===== src/rtl/rr_select_arbiter_pkg.sv =====
// Shared helpers for the round-robin select arbiter.
package rr_select_arbiter_pkg;

  // Increment with an exact wrap at n, so non-power-of-two sizes never overrun.
  function automatic int unsigned rr_wrap_inc(input int unsigned v, input int unsigned n);
    return (v + 1 >= n) ? 0 : v + 1;
  endfunction

endpackage


===== src/rtl/rr_select_arbiter_priority_pick.sv =====
// Wrap-around first-set search: first req bit at or after ptr, wrapping N-1 -> 0.
module rr_priority_pick #(
  parameter int unsigned N = 9,
  parameter int unsigned m = 4
) (
  input  logic [N-1:0] req,
  input  logic [m-1:0] ptr,
  output logic [m-1:0] idx,
  output logic         found
);

  logic [2*N-1:0] w_rot;
  int unsigned    w_j;

  // Rotating a doubled copy puts the scan start at bit 0.
  assign w_rot = {req, req} >> ptr;

  always_comb begin
    idx   = '0;
    found = 1'b0;
    w_j   = 0;
    for (int unsigned k = 0; k < N; k++) begin
      if (!found && w_rot[k]) begin
        found = 1'b1;
        w_j   = int'(ptr) + k;
        if (w_j >= N) w_j = w_j - N;
        idx   = m'(w_j);
      end
    end
  end

endmodule


===== src/rtl/rr_select_arbiter.sv =====
// Round-robin arbiter driving an N:1 mux select, with registered grant and
// combinational ack on the sel_valid && out_ready handshake.
module rr_select_arbiter
  import rr_select_arbiter_pkg::*;
#(
  parameter int unsigned N = 9,
  parameter int unsigned m = 4
) (
  input  logic         clk,
  input  logic         rst,
  input  logic [N-1:0] req,
  output logic [m-1:0] sel,
  output logic         sel_valid,
  input  logic         out_ready,
  output logic [N-1:0] gnt,
  output logic [N-1:0] ack
);

  typedef enum logic {IDLE, GRANT} state_t;

  state_t       r_state, w_state_nxt;
  logic [m-1:0] r_ptr, w_ptr_nxt;
  logic [m-1:0] r_sel, w_sel_nxt;
  logic [m-1:0] w_ptr_inc;
  logic [m-1:0] w_pick_ptr, w_pick_idx;
  logic [N-1:0] w_pick_req, w_sel_oh;
  logic         w_pick_found, w_hs;

  assign w_hs      = (r_state == GRANT) && out_ready;
  assign w_ptr_inc = m'(rr_wrap_inc(int'(r_sel), N));

  always_comb begin
    w_sel_oh        = '0;
    w_sel_oh[r_sel] = 1'b1;
  end

  // While granting, the current holder is masked so it only wins again
  // (after an idle cycle) when it is the sole requester.
  always_comb begin
    w_pick_req = req;
    w_pick_ptr = r_ptr;
    if (r_state == GRANT) begin
      w_pick_req = req & ~w_sel_oh;
      w_pick_ptr = w_ptr_inc;
    end
  end

  rr_priority_pick #(
    .N(N),
    .m(m)
  ) u_pick (
    .req  (w_pick_req),
    .ptr  (w_pick_ptr),
    .idx  (w_pick_idx),
    .found(w_pick_found)
  );

  always_ff @(posedge clk or posedge rst) begin
    if (rst) begin
      r_state <= IDLE;
      r_ptr   <= '0;
      r_sel   <= '0;
    end else begin
      r_state <= w_state_nxt;
      r_ptr   <= w_ptr_nxt;
      r_sel   <= w_sel_nxt;
    end
  end

  always_comb begin
    w_state_nxt = r_state;
    w_ptr_nxt   = r_ptr;
    w_sel_nxt   = r_sel;
    case (r_state)
      IDLE: begin
        if (w_pick_found) begin
          w_state_nxt = GRANT;
          w_sel_nxt   = w_pick_idx;
        end
      end
      GRANT: begin
        if (w_hs) begin
          w_ptr_nxt = w_ptr_inc;
          if (w_pick_found) w_sel_nxt = w_pick_idx;
          else              w_state_nxt = IDLE;
        end
      end
      default: w_state_nxt = IDLE;
    endcase
  end

  assign sel       = r_sel;
  assign sel_valid = (r_state == GRANT);
  assign gnt       = sel_valid ? w_sel_oh : '0;
  assign ack       = w_hs ? w_sel_oh : '0;

endmodule


===== config.mk =====
export PLATFORM = asap7
export DESIGN_NAME = rr_select_arbiter
export DESIGN_NICKNAME = d
export VERILOG_FILES = /design/src/rtl/rr_select_arbiter_pkg.sv /design/src/rtl/rr_select_arbiter_priority_pick.sv /design/src/rtl/rr_select_arbiter.sv
export SDC_FILE = /design/constraint.sdc
export NUM_CORES = 1
export LEC_CHECK = 0
export BUFFER_PORTS_ARGS = -buffer_cell BUFx4_ASAP7_75t_R
export CAP_MARGIN = 20
export CORE_MARGIN = 2.5
export CORE_UTILIZATION = 61
export CORNER = BC
export CTS_BUF_LIST = BUFx8_ASAP7_75t_R
export CTS_CLUSTER_DIAMETER = 15
export DETAILED_ROUTE_END_ITERATION = 8
export PLACE_DENSITY = 0.84
export SLEW_MARGIN = 5
export SYNTH_ARGS = -nofsm -noshare
export SYNTH_HDL_FRONTEND = slang
export SYNTH_SLANG_ARGS = --single-unit
export TNS_END_PERCENT = 100

===== constraint.sdc =====
# times in ps, capacitances in fF
create_clock -name clk -period 430 [get_ports clk]
set_input_delay 107.5 -clock clk [delete_from_list [all_inputs] [get_ports clk]]
set_output_delay 107.5 -clock clk [all_outputs]
set_load 2 [all_outputs]

===== asap7_excerpts/config.mk =====
# Some lines of asap7/config.mk
# A value set with ?= is a default, which the design's own settings replace.
export DONT_USE_CELLS          = *x1p*_ASAP7* *xp*_ASAP7*
export DONT_USE_CELLS          += SDF* ICG*
export PLACE_DENSITY ?= 0.60
export MIN_ROUTING_LAYER       ?= M2
export MIN_CLK_ROUTING_LAYER   ?= M4
export MAX_ROUTING_LAYER       ?= M7

===== asap7_excerpts/tech.lef =====
# Some lines of asap7/lef/asap7_tech_1x_201209.lef
LAYER M2
  TYPE ROUTING ;
  DIRECTION HORIZONTAL ;
  WIDTH 0.018 ;
  PITCH 0.045 0.036 ;
END M2
LAYER M3
  TYPE ROUTING ;
  DIRECTION VERTICAL ;
  PITCH 0.036 ;
  WIDTH 0.018 ;
END M3
LAYER M4
  TYPE ROUTING ;
  DIRECTION HORIZONTAL ;
  PITCH 0.048 ;
  WIDTH 0.024 ;
END M4
LAYER M5
  TYPE ROUTING ;
  DIRECTION VERTICAL ;
  PITCH 0.048 ;
  WIDTH 0.024 ;
END M5
LAYER M6
  TYPE ROUTING ;
  DIRECTION HORIZONTAL ;
  PITCH 0.064 ;
  WIDTH 0.032 ;
END M6
LAYER M7
  TYPE ROUTING ;
  DIRECTION VERTICAL ;
  PITCH 0.064 ;
  WIDTH 0.032 ;
  TYPE ROUTING ;
  DIRECTION VERTICAL ;
END M7
# Some lines of asap7/lef/asap7sc7p5t_28_R_1x_220121a.lef
SITE asap7sc7p5t
  CLASS CORE ;
  SIZE 0.054 BY 0.270 ;
END asap7sc7p5t

===== asap7_excerpts/setRC.tcl =====
# Some lines of asap7/setRC.tcl
# Resistance in kohm and capacitance in fF, per um of wire. Final timing uses extracted values instead.
set_layer_rc -layer M2 -resistance 4.62311E-02 -capacitance 1.84542E-01
set_layer_rc -layer M3 -resistance 3.63251E-02 -capacitance 1.53955E-01
set_layer_rc -layer M4 -resistance 2.03083E-02 -capacitance 1.89434E-01
set_layer_rc -layer M5 -resistance 1.93005E-02 -capacitance 1.71593E-01
set_layer_rc -layer M6 -resistance 1.18619E-02 -capacitance 1.76146E-01
set_layer_rc -layer M7 -resistance 1.25311E-02 -capacitance 1.47030E-01
set_wire_rc -signal -resistance 3.23151E-02 -capacitance 1.73323E-01
set_wire_rc -clock -resistance 5.13971E-02 -capacitance 1.44549E-01

===== asap7_excerpts/cells.lib =====
/* Excerpt of the cell library that the flow read, with its values unchanged. Cells: for some kinds
   of gate, the type with the most instances after synthesis. It also covers part of the worst setup
   path after layout. Some of that path's arcs have their delay table, with only the index points
   near the path's slews and loads. Where several tables fit an arc's edges, the slowest sets its
   delay; tables that set no delay on this path are left out. Further tables are examples, with
   their first few index points only. All files have the units and conditions of the first. Other
   cells, attributes and tables are omitted. */
/* asap7/lib/NLDM/asap7sc7p5t_AO_RVT_FF_nldm_211120.lib.gz */
library (asap7sc7p5t_AO_RVT_FF_nldm_211120) {
  delay_model : table_lookup;
  capacitive_load_unit (1,ff);
  leakage_power_unit : "1pW";
  time_unit : "1ps";
  voltage_unit : "1V";
  nom_temperature : 0;
  nom_voltage : 0.77;
  operating_conditions (PVT_0P77V_0C) {
    process : 1;
    temperature : 0;
    voltage : 0.77;
  }
  lu_table_template (delay_template_7x7_x1) {
    variable_1 : input_net_transition;
    variable_2 : total_output_net_capacitance;
  }
  power_lut_template (power_template_7x7_x1) {
    variable_1 : input_transition_time;
    variable_2 : total_output_net_capacitance;
  }
  cell (AO21x1_ASAP7_75t_R) {
    area : 0.08748;
    leakage_power () {
      value : 82.0151;
    }
    pin (Y) {
      direction : output;
      function : "(A1 * A2) + (B)";
      internal_power () {
        related_pin : "B";
        when : "(!A1 * !A2)";
        rise_power (power_template_7x7_x1) {
          index_1 ("5, 10");
          index_2 ("0.72, 1.44, 2.88");
          values ( \
            "0.124563, 0.130423, 0.135505", \
            "0.118582, 0.123404, 0.128664" \
          );
        }
      }
    }
    pin (A1) {
      direction : input;
      capacitance : 0.620008;
    }
    pin (A2) {
      direction : input;
      capacitance : 0.634173;
    }
    pin (B) {
      direction : input;
      capacitance : 0.634463;
    }
  }
  cell (AOI221x1_ASAP7_75t_R) {
    area : 0.20412;
    pin (Y) {
      direction : output;
      function : "(!A1 * !B1 * !C) + (!A1 * !B2 * !C) + (!A2 * !B1 * !C) + (!A2 * !B2 * !C)";
      timing () {
        related_pin : "A1";
        timing_sense : negative_unate;
        timing_type : combinational;
        when : "(A2 * !B1 * !B2 * !C)";
        cell_fall (delay_template_7x7_x1) {
          index_1 ("40, 80");
          index_2 ("2.88, 5.76");
          values ( \
            "31.8912, 43.6913", \
            "41.6383, 55.737" \
          );
        }
      }
    }
    pin (A1) {
      direction : input;
      capacitance : 0.975663;
    }
    pin (A2) {
      direction : input;
      capacitance : 0.929709;
    }
    pin (B1) {
      direction : input;
      capacitance : 0.978058;
    }
    pin (B2) {
      direction : input;
      capacitance : 0.937198;
    }
    pin (C) {
      direction : input;
      capacitance : 0.953341;
    }
  }
}
/* asap7/lib/NLDM/asap7sc7p5t_INVBUF_RVT_FF_nldm_220122.lib.gz */
library (asap7sc7p5t_INVBUF_RVT_FF_nldm_211120) {
  lu_table_template (delay_template_7x7_x1) {
    variable_1 : input_net_transition;
    variable_2 : total_output_net_capacitance;
  }
  cell (BUFx3_ASAP7_75t_R) {
    area : 0.08748;
    pin (Y) {
      direction : output;
      function : "A";
      timing () {
        related_pin : "A";
        timing_sense : positive_unate;
        timing_type : combinational;
        cell_rise (delay_template_7x7_x1) {
          index_1 ("40, 80");
          index_2 ("2.88, 5.76");
          values ( \
            "21.1285, 24.0605", \
            "25.8579, 28.8689" \
          );
        }
      }
    }
    pin (A) {
      direction : input;
      capacitance : 0.693513;
    }
  }
  cell (INVx1_ASAP7_75t_R) {
    area : 0.04374;
    leakage_power () {
      value : 32.6162;
    }
    pin (Y) {
      direction : output;
      function : "!A";
    }
    pin (A) {
      direction : input;
      capacitance : 0.683716;
    }
  }
  cell (INVx2_ASAP7_75t_R) {
    area : 0.05832;
    pin (Y) {
      direction : output;
      function : "!A";
      timing () {
        related_pin : "A";
        timing_sense : negative_unate;
        timing_type : combinational;
        cell_fall (delay_template_7x7_x1) {
          index_1 ("10, 20, 40");
          index_2 ("1.44, 2.88, 5.76");
          values ( \
            "5.5889, 7.70026, 11.1566", \
            "7.02784, 9.84565, 14.151", \
            "8.81972, 12.6278, 18.3764" \
          );
        }
      }
    }
    pin (A) {
      direction : input;
      capacitance : 1.32045;
    }
  }
}
/* asap7/lib/NLDM/asap7sc7p5t_OA_RVT_FF_nldm_211120.lib.gz */
library (asap7sc7p5t_OA_RVT_FF_nldm_211120) {
  lu_table_template (delay_template_7x7_x1) {
    variable_1 : input_net_transition;
    variable_2 : total_output_net_capacitance;
  }
  cell (OA31x2_ASAP7_75t_R) {
    area : 0.2187;
    pin (Y) {
      direction : output;
      function : "(A1 * B1) + (A2 * B1) + (A3 * B1)";
      timing () {
        related_pin : "B1";
        timing_sense : positive_unate;
        timing_type : combinational;
        when : "(A1 * !A2 * !A3)";
        cell_rise (delay_template_7x7_x1) {
          index_1 ("5, 10, 20");
          index_2 ("1.44, 2.88");
          values ( \
            "21.1732, 23.9734", \
            "22.1889, 24.9724", \
            "24.14, 26.9231" \
          );
        }
      }
    }
    pin (A1) {
      direction : input;
      capacitance : 0.976859;
    }
    pin (A2) {
      direction : input;
      capacitance : 0.981166;
    }
    pin (A3) {
      direction : input;
      capacitance : 1.15869;
    }
    pin (B1) {
      direction : input;
      capacitance : 0.556164;
    }
  }
}
/* asap7/lib/NLDM/asap7sc7p5t_SIMPLE_RVT_FF_nldm_211120.lib.gz */
library (asap7sc7p5t_SIMPLE_RVT_FF_nldm_250407) {
  lu_table_template (delay_template_7x7) {
    variable_1 : input_net_transition;
    variable_2 : total_output_net_capacitance;
  }
  power_lut_template (power_template_7x7) {
    variable_1 : input_transition_time;
    variable_2 : total_output_net_capacitance;
  }
  cell (AND2x2_ASAP7_75t_R) {
    area : 0.08748;
    pin (Y) {
      direction : output;
      function : "(A * B)";
      timing () {
        related_pin : "B";
        timing_sense : positive_unate;
        timing_type : combinational;
        cell_fall (delay_template_7x7) {
          index_1 ("40, 80");
          index_2 ("1.44, 2.88, 5.76");
          values ( \
            "23.5796, 25.9486, 29.8863", \
            "30.38, 32.9329, 37.0757" \
          );
        }
      }
    }
    pin (A) {
      direction : input;
      capacitance : 0.565527;
    }
    pin (B) {
      direction : input;
      capacitance : 0.577011;
    }
  }
  cell (AND3x1_ASAP7_75t_R) {
    area : 0.08748;
    cell_leakage_power : 64.4823;
    leakage_power () {
      value : 64.4823;
    }
    pin (Y) {
      direction : output;
      function : "(A * B * C)";
      internal_power () {
        related_pin : "C";
        rise_power (power_template_7x7) {
          index_1 ("5, 10");
          index_2 ("0.72, 1.44, 2.88");
          values ( \
            "0.362125, 0.371959, 0.383826", \
            "0.351447, 0.361175, 0.373079" \
          );
        }
      }
    }
    pin (A) {
      direction : input;
      capacitance : 0.653322;
    }
    pin (B) {
      direction : input;
      capacitance : 0.612447;
    }
    pin (C) {
      direction : input;
      capacitance : 0.645417;
    }
  }
  cell (NAND2x1_ASAP7_75t_R) {
    area : 0.08748;
    cell_leakage_power : 73.0228;
    leakage_power () {
      value : 73.0228;
    }
    pin (Y) {
      direction : output;
      function : "(!A) + (!B)";
    }
    pin (A) {
      direction : input;
      capacitance : 1.07898;
    }
    pin (B) {
      direction : input;
      capacitance : 1.08055;
    }
  }
  cell (OR3x1_ASAP7_75t_R) {
    area : 0.08748;
    pin (Y) {
      direction : output;
      function : "(A) + (B) + (C)";
      timing () {
        related_pin : "B";
        timing_sense : positive_unate;
        timing_type : combinational;
        cell_fall (delay_template_7x7) {
          index_1 ("10, 20");
          index_2 ("2.88, 5.76, 11.52");
          values ( \
            "27.0857, 34.4821, 48.1633", \
            "29.2927, 36.6892, 50.3726" \
          );
        }
      }
    }
    pin (A) {
      direction : input;
      capacitance : 0.653695;
    }
    pin (B) {
      direction : input;
      capacitance : 0.613187;
    }
    pin (C) {
      direction : input;
      capacitance : 0.646268;
    }
  }
}

# After elaboration in Yosys (flattened, before gate mapping)
# Index checks and enable logic that the tools add are counted.
dict set report word_totals {
  reg_bits 9
  latch_bits 0
  ram_bits 0
  romBits 0
  in_bits 12
  out_inout_bits 23
  word_cells 97
  n_memories 0
}
dict set report classes {
  addsub 18
  n_mul 0
  div_mod_pow 0
  n_lt_le_gt_ge 12
  eq_ne 1
  shift 1
  mux 40
  bitwise_logic 3
  reduce_logical 19
}
# op count
set op_table {}
lappend op_table {{$mux 4} 22}
lappend op_table {{$ge 5x4->1 const B} 9}
lappend op_table {{$sub 4x4->4 const B} 9}
lappend op_table {{$mux 9} 3}
lappend op_table {{$add 4x3->5 const B} 4}
lappend op_table {{$shr 18x4->9} 1}
lappend op_table {{$mux 1} 12}
lappend op_table {{$add 4x1->5 const B} 2}
lappend op_table {{$add 4x2->5 const B} 2}
lappend op_table {{$logic_and 1x1->1} 10}
lappend op_table {{$and 9x9->9} 1}
lappend op_table {{$not 9->9} 1}
lappend op_table {{$logic_not 1->1} 8}
lappend op_table {{$pmux 4 s2} 1}
lappend op_table {{$add 4x4->5 const B} 1}
lappend op_table {{$lt 4x5->1 const B} 1}
lappend op_table {{$demux 1 s4} 1}
lappend op_table {{$ge 4x1->1 const B} 1}
lappend op_table {{$ge 4x4->1 const B} 1}
lappend op_table {{$ne 2x1->1 const B} 1}
lappend op_table {{$pmux 1 s2} 1}
lappend op_table {{$reduce_and 2->1} 1}
lappend op_table {{$not 1->1} 1}

# Logic depth before layout (Yosys ltp)
dict set report depth {
  word_depth 36
  mapped_depth 14
  depth_no_buf 10
}

# By module
# From an unflattened synthesis, not the netlist that was laid out.
dict set report unflattened {
  cells_unflattened 352
  area_unflattened_um2 40.314
}
# module n_inst cells_per_inst area_each_um2 seq_area_each_um2
set by_module_without_submodules {}
lappend by_module_without_submodules {rr_priority_pick 1 259 27.644 0.000}
lappend by_module_without_submodules {rr_select_arbiter 1 93 12.670 3.412}

# Worst setup path before layout
# No wires, ideal clock.
dict set report synth_path {
  path_type {input port to flip-flop}
  start {in req[8]}
  end {reg r_sel[3], in the netlist sel[3]}
  setup_ps 14.7
  arrival_time_ps 323.6
  slack_ps 91.7
  path_stages 11
  path_buffers 1
  path_cell_list {INVx1 AO31x2 AO21x1 AO32x1 AO32x1 AO21x1 AND5x2 AO32x1 BUFx6f NAND2x1 OA31x2}
}
dict set report synth_via {
  elab_chain_cells 31
  elab_cells_between_ends 40
  cone_classes {shift: 1; mux: 22; bitwise: 1; reduce/logical: 16}
}
# item line
set synth_rtl {}
lappend synth_rtl {{from (decl)} rr_select_arbiter.sv:11} ;# input logic [N-1:0] req,
lappend synth_rtl {{$and 9x9->9} rr_select_arbiter.sv:43} ;# w_pick_req = req & ~w_sel_oh;
lappend synth_rtl {{$mux 9 (*)} rr_select_arbiter.sv:42} ;# if (r_state == GRANT) begin
lappend synth_rtl {{$shr 18x4->9 (*)} rr_select_arbiter_priority_pick.sv:16} ;# assign w_rot = {req, req} >> ptr;
lappend synth_rtl {{$mux 1} rr_select_arbiter_priority_pick.sv:23} ;# if (!found && w_rot[k]) begin
lappend synth_rtl {{$logic_not 1->1} rr_select_arbiter_priority_pick.sv:23}
lappend synth_rtl {{$logic_and 1x1->1} rr_select_arbiter_priority_pick.sv:23}
lappend synth_rtl {{$mux 1} rr_select_arbiter_priority_pick.sv:23}
lappend synth_rtl {{$logic_not 1->1} rr_select_arbiter_priority_pick.sv:23}
lappend synth_rtl {{[15 not listed]} n/a}
lappend synth_rtl {{$logic_and 1x1->1} rr_select_arbiter_priority_pick.sv:23}
lappend synth_rtl {{$mux 1} rr_select_arbiter_priority_pick.sv:23}
lappend synth_rtl {{$logic_not 1->1} rr_select_arbiter_priority_pick.sv:23}
lappend synth_rtl {{$logic_and 1x1->1} rr_select_arbiter_priority_pick.sv:23}
lappend synth_rtl {{$mux 4 or $mux 1 (tied branches)} rr_select_arbiter_priority_pick.sv:23}
lappend synth_rtl {{$mux 4 (*)} {rr_select_arbiter.sv:76, rr_select_arbiter.sv:84}}
lappend synth_rtl {{$mux 4} rr_select_arbiter.sv:82} ;# if (w_hs) begin
lappend synth_rtl {{$pmux 4 s2 (*)} rr_select_arbiter.sv:74} ;# case (r_state)
lappend synth_rtl {{to (signal assigned)} rr_select_arbiter.sv:66} ;# r_sel <= w_sel_nxt;
lappend synth_rtl {{to (decl)} rr_select_arbiter.sv:23} ;# logic [m-1:0] r_sel, w_sel_nxt;
# Every way passes the cells marked *; elsewhere a longest branch is shown, timed or not. The select of a mux whose other input is x is not followed.
# A chain may end at the register's enable or synchronous reset.

# Worst setup path in the final report
dict set report layout_path {
  start {reg r_sel[0], in the netlist sel[0]}
  end {reg r_sel[3], in the netlist sel[3]}
}
dict set report layout_via {
  elab_chain_cells 36
  elab_cells_between_ends 85
  cone_classes {add/sub: 18; order compare: 12; shift: 1; mux: 35; bitwise: 2; reduce/logical: 17}
}
# item line
set layout_rtl {}
lappend layout_rtl {{branches (longest 33 deep; another with $add 4x1->5)} n/a}
lappend layout_rtl {{$mux 4 (*)} {rr_select_arbiter.sv:76, rr_select_arbiter.sv:84}}
lappend layout_rtl {{$mux 4} rr_select_arbiter.sv:82}
lappend layout_rtl {{$pmux 4 s2 (*)} rr_select_arbiter.sv:74}
# Every way passes the cells marked *. The select of a mux whose other input is x is not followed.

# The excerpt's cells in the synthesized netlist
# lib_cell count total_area_um2
set synth_cell_usage {}
lappend synth_cell_usage {AND3x1 43 3.762}
lappend synth_cell_usage {AO21x1 41 3.587}
lappend synth_cell_usage {AND2x2 36 3.149}
lappend synth_cell_usage {NAND2x1 20 1.750}
lappend synth_cell_usage {INVx1 20 0.875}
lappend synth_cell_usage {BUFx3 9 0.787}
lappend synth_cell_usage {OR3x1 8 0.700}
lappend synth_cell_usage {INVx2 4 0.233}
lappend synth_cell_usage {OA31x2 3 0.656}
lappend synth_cell_usage {AOI221x1 2 0.408}
lappend synth_cell_usage {{other types (35)} 176 23.765}
lappend synth_cell_usage {{all cells} 362 39.672}

# Slew, load and delay along the final worst setup path
# Loads are pin plus wire capacitance. Wire resistance can move a delay away from a plain table lookup.
dict set report layout_launch {
  path_type {flip-flop to flip-flop}
  launch_clock_arrival_ps 31.9
}
# lib_cell pins edge_in_out input_wire_delay_ps in_slew_ps load_cap_fF cell_delay_ps out_arrival_ps
set layout_arcs {}
lappend layout_arcs {DFFASRHQNx1 {CLK -> QN} {rise -> rise} 0.0 8.1 7.24 60.9 92.8}
lappend layout_arcs {BUFx3 {A -> Y} {rise -> rise} 0.6 53.8 5.65 25.4 118.9}
lappend layout_arcs {INVx2 {A -> Y} {rise -> fall} 0.5 15.9 3.11 9.1 128.5}
lappend layout_arcs {OR3x1 {B -> Y} {fall -> fall} 0.2 11.7 7.92 39.5 168.1}
lappend layout_arcs {AND2x2 {A -> Y} {fall -> fall} 0.7 45.6 16.07 43.6 212.5}
lappend layout_arcs {AND2x2 {B -> Y} {fall -> fall} 2.1 47.0 2.74 26.8 241.5}
lappend layout_arcs {AOI22x1 {A1 -> Y} {fall -> rise} 0.2 11.7 5.89 23.9 265.6}
lappend layout_arcs {AOI221x1 {A1 -> Y} {rise -> fall} 0.5 42.2 3.33 34.2 300.2}
lappend layout_arcs {AND5x2 {B -> Y} {fall -> fall} 0.4 45.6 6.45 34.4 335.0}
lappend layout_arcs {AO32x1 {A2 -> Y} {fall -> fall} 1.1 21.8 8.55 43.9 380.0}
lappend layout_arcs {NAND2x1 {B -> Y} {fall -> rise} 0.7 48.5 0.72 14.3 395.0}
lappend layout_arcs {OA31x2 {B1 -> Y} {rise -> rise} 0.1 16.7 0.86 22.4 417.4}
dict set report layout_path_end {
  arrival_time_ps 417.5
  required_time_ps 448.5
  slack_ps 30.9
}

==> impl.org <==
** Drt
- Average wire length per cell after detail routing :: roughly 2.4 um
- The routed design uses between 100 and 150 um of M4 wire.
- WL M2 :: roughly 350 um
- Across all layers, the routed design uses about 3.9k vias.
- For this run, design rule violations remaining after detail routing come to 0.
- Post-detailed-routing wire length :: around 1100 um
- M3 routed WL :: 557 um
- Using the TritonRoute via totals, the vias-per-cell ratio works out to about 8.6.
- Post-route ant nets :: 0
- The first detailed-routing pass ran for 4 iterations.
- DRC marker count from the first detailed-route iteration :: roughly 150

** Run status
- Status :: complete, no violations

** Hold path
- Hold path cells :: 2
- Min-delay worst type :: flip-flop to flip-flop

** Timing
- Final worst setup slack :: 30.9 ps
- Setup total negative slack on the finished layout was measured at 0 ps.
- Subtracting the final worst setup slack from the clock period gives roughly 400 ps.
- RSZ-0062 raised after global routing :: false
- For this run, the top clock speed supported by timing is 2.51 GHz.
- Number of pins with negative max-slew slack in the final report :: 0
- Of the available clock period, the critical path in the final layout requires a little over 90%.
- For the final database, setup skew stands at 0.720 ps.
- Transition time at the pin with the least slew margin :: ~100 ps
- The final count of hold timing violations came to 0.
- Setup violations remaining at the end of the flow were counted as 0.
- The worst pin sits at a relative slew slack of ~69%.

** CTS
- TritonCTS built the clock tree.
- In this run the post-CTS setup repair buffer count came out at 0.
- Post-CTS repair changed the size of 0 cells.
- Clock Pin Slew Worst Setup and Hold Paths :: roughly 8 ps
- Clock tree synthesis found a total of 9 sinks.
- H-tree Lvls :: 1
- Clock tree synthesis selected as its root buffer the cell BUFx8_ASAP7_75t_R.
- Skew-Pair Late Insertion Delay :: roughly 32 ps
- Number of hold buffers added after cts :: 0
- The clock passes through at most 2 buffers.
- Number of buffers created by CTS :: 3

** Critical path
- Delay of the slowest cell on the worst path :: approximately 61 ps
- The critical path in this run is classified as flip-flop to flip-flop.
- Worst Reg-to-Reg Cells :: 11
- Number of buffers and inverters on the critical path :: 2
- The most numerous cell type found on the critical path is AND2x2_ASAP7_75t_R.
- Setup crit end kind :: flip-flop
- Maximum fanout encountered on the critical timing path :: 19
- Ordered cell list for the critical path :: BUFx3 -> INVx2 -> OR3x1 -> AND2x2 -> AND2x2 -> AOI22x1 -> AOI221x1 -> AND5x2 -> AO32x1 -> NAND2x1 -> OA31x2
- Worst flop-to-flop path startpoint :: sel[0]
- The setup check on the worst reg-to-reg path leaves a slack of approximately 31 ps.
- Instance count on the critical path :: 11
- Data on the critical path arrives at its endpoint at roughly 420 ps.
- The critical path ends at sel[3].
- Launching instance or port of the critical path :: sel[0]
- STA classifies the critical path startpoint as a flip-flop.
- The slowest stage of the critical path belongs to the cell DFFASRHQNx1_ASAP7_75t_R.
- The kind of cell with the highest combined delay along the critical path is simple AND/OR/NAND/NOR gates.
- The endpoint identified for the worst register-to-register timing path is sel[3].
- Worst endpoint required time :: between 400 and 500 ps

** GRT
- Global routing used 7.51% of the available tracks across all layers.
- The first global-routing pass estimated about 1700 um of wire.
- GR M4 Demand/Resource :: under 10%
- For this run, global-route usage on M3 was measured as around 16%.
- Remaining global-route overflow :: 0
- Vias in the first global route :: around 3.3k
- Grt M2 use :: 17.0%
- Entering global routing, the biggest net connects 21 pins.
- M2 is the most crowded layer.

** Final layout
- The count of cells in the finished layout, fillers not included, comes to approximately 450.
- Most common library cell in the layout ignoring fill and taps :: AND3x1_ASAP7_75t_R
- At the end of the flow, the number of nets in the layout was between 400 and 500.
- Commonest cells after routing, fill and taps aside :: AND3x1_ASAP7_75t_R, AO21x1_ASAP7_75t_R, AND2x2_ASAP7_75t_R
- Post-layout instance area :: around 44 um2
- The number of antenna diodes in the final layout is 0.
- Cells with a size suffix above 1 make up 36.5% of the layout.
- From synthesis to final layout, the design area changed by 10.9%.

** Run
- Max cap viols :: 0

** Die
- Die Wd :: about 13 um
- For this configuration, the core starts out at a cell density of ~63%.
- Vertical extent of the die :: 13.1 um
- Core outline area :: roughly 63 um2
- Row generation in the floorplan step produced 29 rows.
- Boundary Pins :: 35
- Die ar. :: about 170 um2

** Place
- GP Congestion :: slightly below 0.6
- Including well taps, the total number of placed cells is between 400 and 500.
- After detailed placement, the total cell area comes to 43.4 um2.
- Number of buffers inserted by port buffering :: 34
- Prior to clock tree synthesis, the placed netlist has a worst setup slack of 38.9 ps.
- Post-DP HPWL :: approximately 850 um

** Synth
- Area of the mapped netlist :: 39.7 um2
- After technology mapping, the gate count stands at between 300 and 400.
- Seq/Total Area, Yosys :: under 10%
- The synthesized netlist contains 45 unique library cells.
- Count of state elements after synthesis :: 9
- The most used flip-flop cell after synthesis is DFFASRHQNx1_ASAP7_75t_R.
- After synthesis, the mean cell area works out to ~0.11 um2.
- After synthesis, the share of flip-flops with an asynchronous set or reset is between 90% and 100%.
- For this run, the number of Yosys warnings is 1.
[cells in the mapped netlist, types with 8 or more instances]
cell type | count | area (um2)
AND3x1_ASAP7_75t_R | 43 | 3.76
AO21x1_ASAP7_75t_R | 41 | 3.59
AND2x2_ASAP7_75t_R | 36 | 3.15
INVx1_ASAP7_75t_R | 20 | 0.875
NAND2x1_ASAP7_75t_R | 20 | 1.75
OA21x2_ASAP7_75t_R | 18 | 1.84
AND4x1_ASAP7_75t_R | 17 | 1.74
BUFx2_ASAP7_75t_R | 17 | 1.24
AO32x1_ASAP7_75t_R | 12 | 1.40
AO221x1_ASAP7_75t_R | 11 | 1.60
XNOR2x2_ASAP7_75t_R | 10 | 1.60
BUFx3_ASAP7_75t_R | 9 | 0.787
DFFASRHQNx1_ASAP7_75t_R | 9 | 3.41
NOR2x1_ASAP7_75t_R | 8 | 0.700
OR3x1_ASAP7_75t_R | 8 | 0.700
[worst min-delay path, stage by stage, from the launching register on]
cell	delay (ps)
DFFASRHQNx1_ASAP7_75t_R	37
INVx1_ASAP7_75t_R	12
AO21x1_ASAP7_75t_R	18
[flip-flops by register name (all words and copies together) (netlist names)]
name	count
r_ptr	4
sel	4
sel_valid	1
[layer usage]
layer	vias to the layer above	part of all wire, %
M7	-	0
M3	377	51
M4	50	14
M6	0	0
M2	2012	32
M1	1418	-
M5	0	2.9
[logic make-up (layout without fill, tap and decap cells)]
group,after synthesis,after routing,synth area share (%)
AO/OA/AOI/OAI,126,126,38.0
XOR/XNOR,11,11,4.48
buffers and inverters,55,74,9.89
flip-flops,9,9,8.60
other,1,9,0.110
AND/OR/NAND/NOR,160,160,38.9
[layout make-up]
cell class              instances  area [um2]
tie cells                       9       0.394
well taps                      58        1.69
clock buffers                   3       0.525
repair buffers                 46        4.52
multi-input cells             297        32.3
inverters                      24        1.11
fillers                       358        18.6
flip-flops and latches          9        3.41
clock inverters                 1      0.0437
[through the flow]
stage                     util (%)  hold WS [ps]
after detailed placement      69.4          54.7
after CTS                     70.3          55.1
after global routing          70.3          57.9
final                         70.3          55.6
after floorplan                  -          50.6
after global placement        69.4          53.3
[how the worst min path moves through the flow]
stage                         from  endpoint  slack (ps)
after global placement      sel[0]    sel[0]          53
final                     r_ptr[3]  r_ptr[3]          56
after global routing        sel[0]    sel[0]          58
after floorplan           r_ptr[3]  r_ptr[3]          51
after detailed placement  r_ptr[3]  r_ptr[3]          55
after CTS                 r_ptr[3]  r_ptr[3]          55
Power is left out: the tool's default activity adds up to more than one toggle a clock period on the data nets, which glitch-free logic cannot reach.
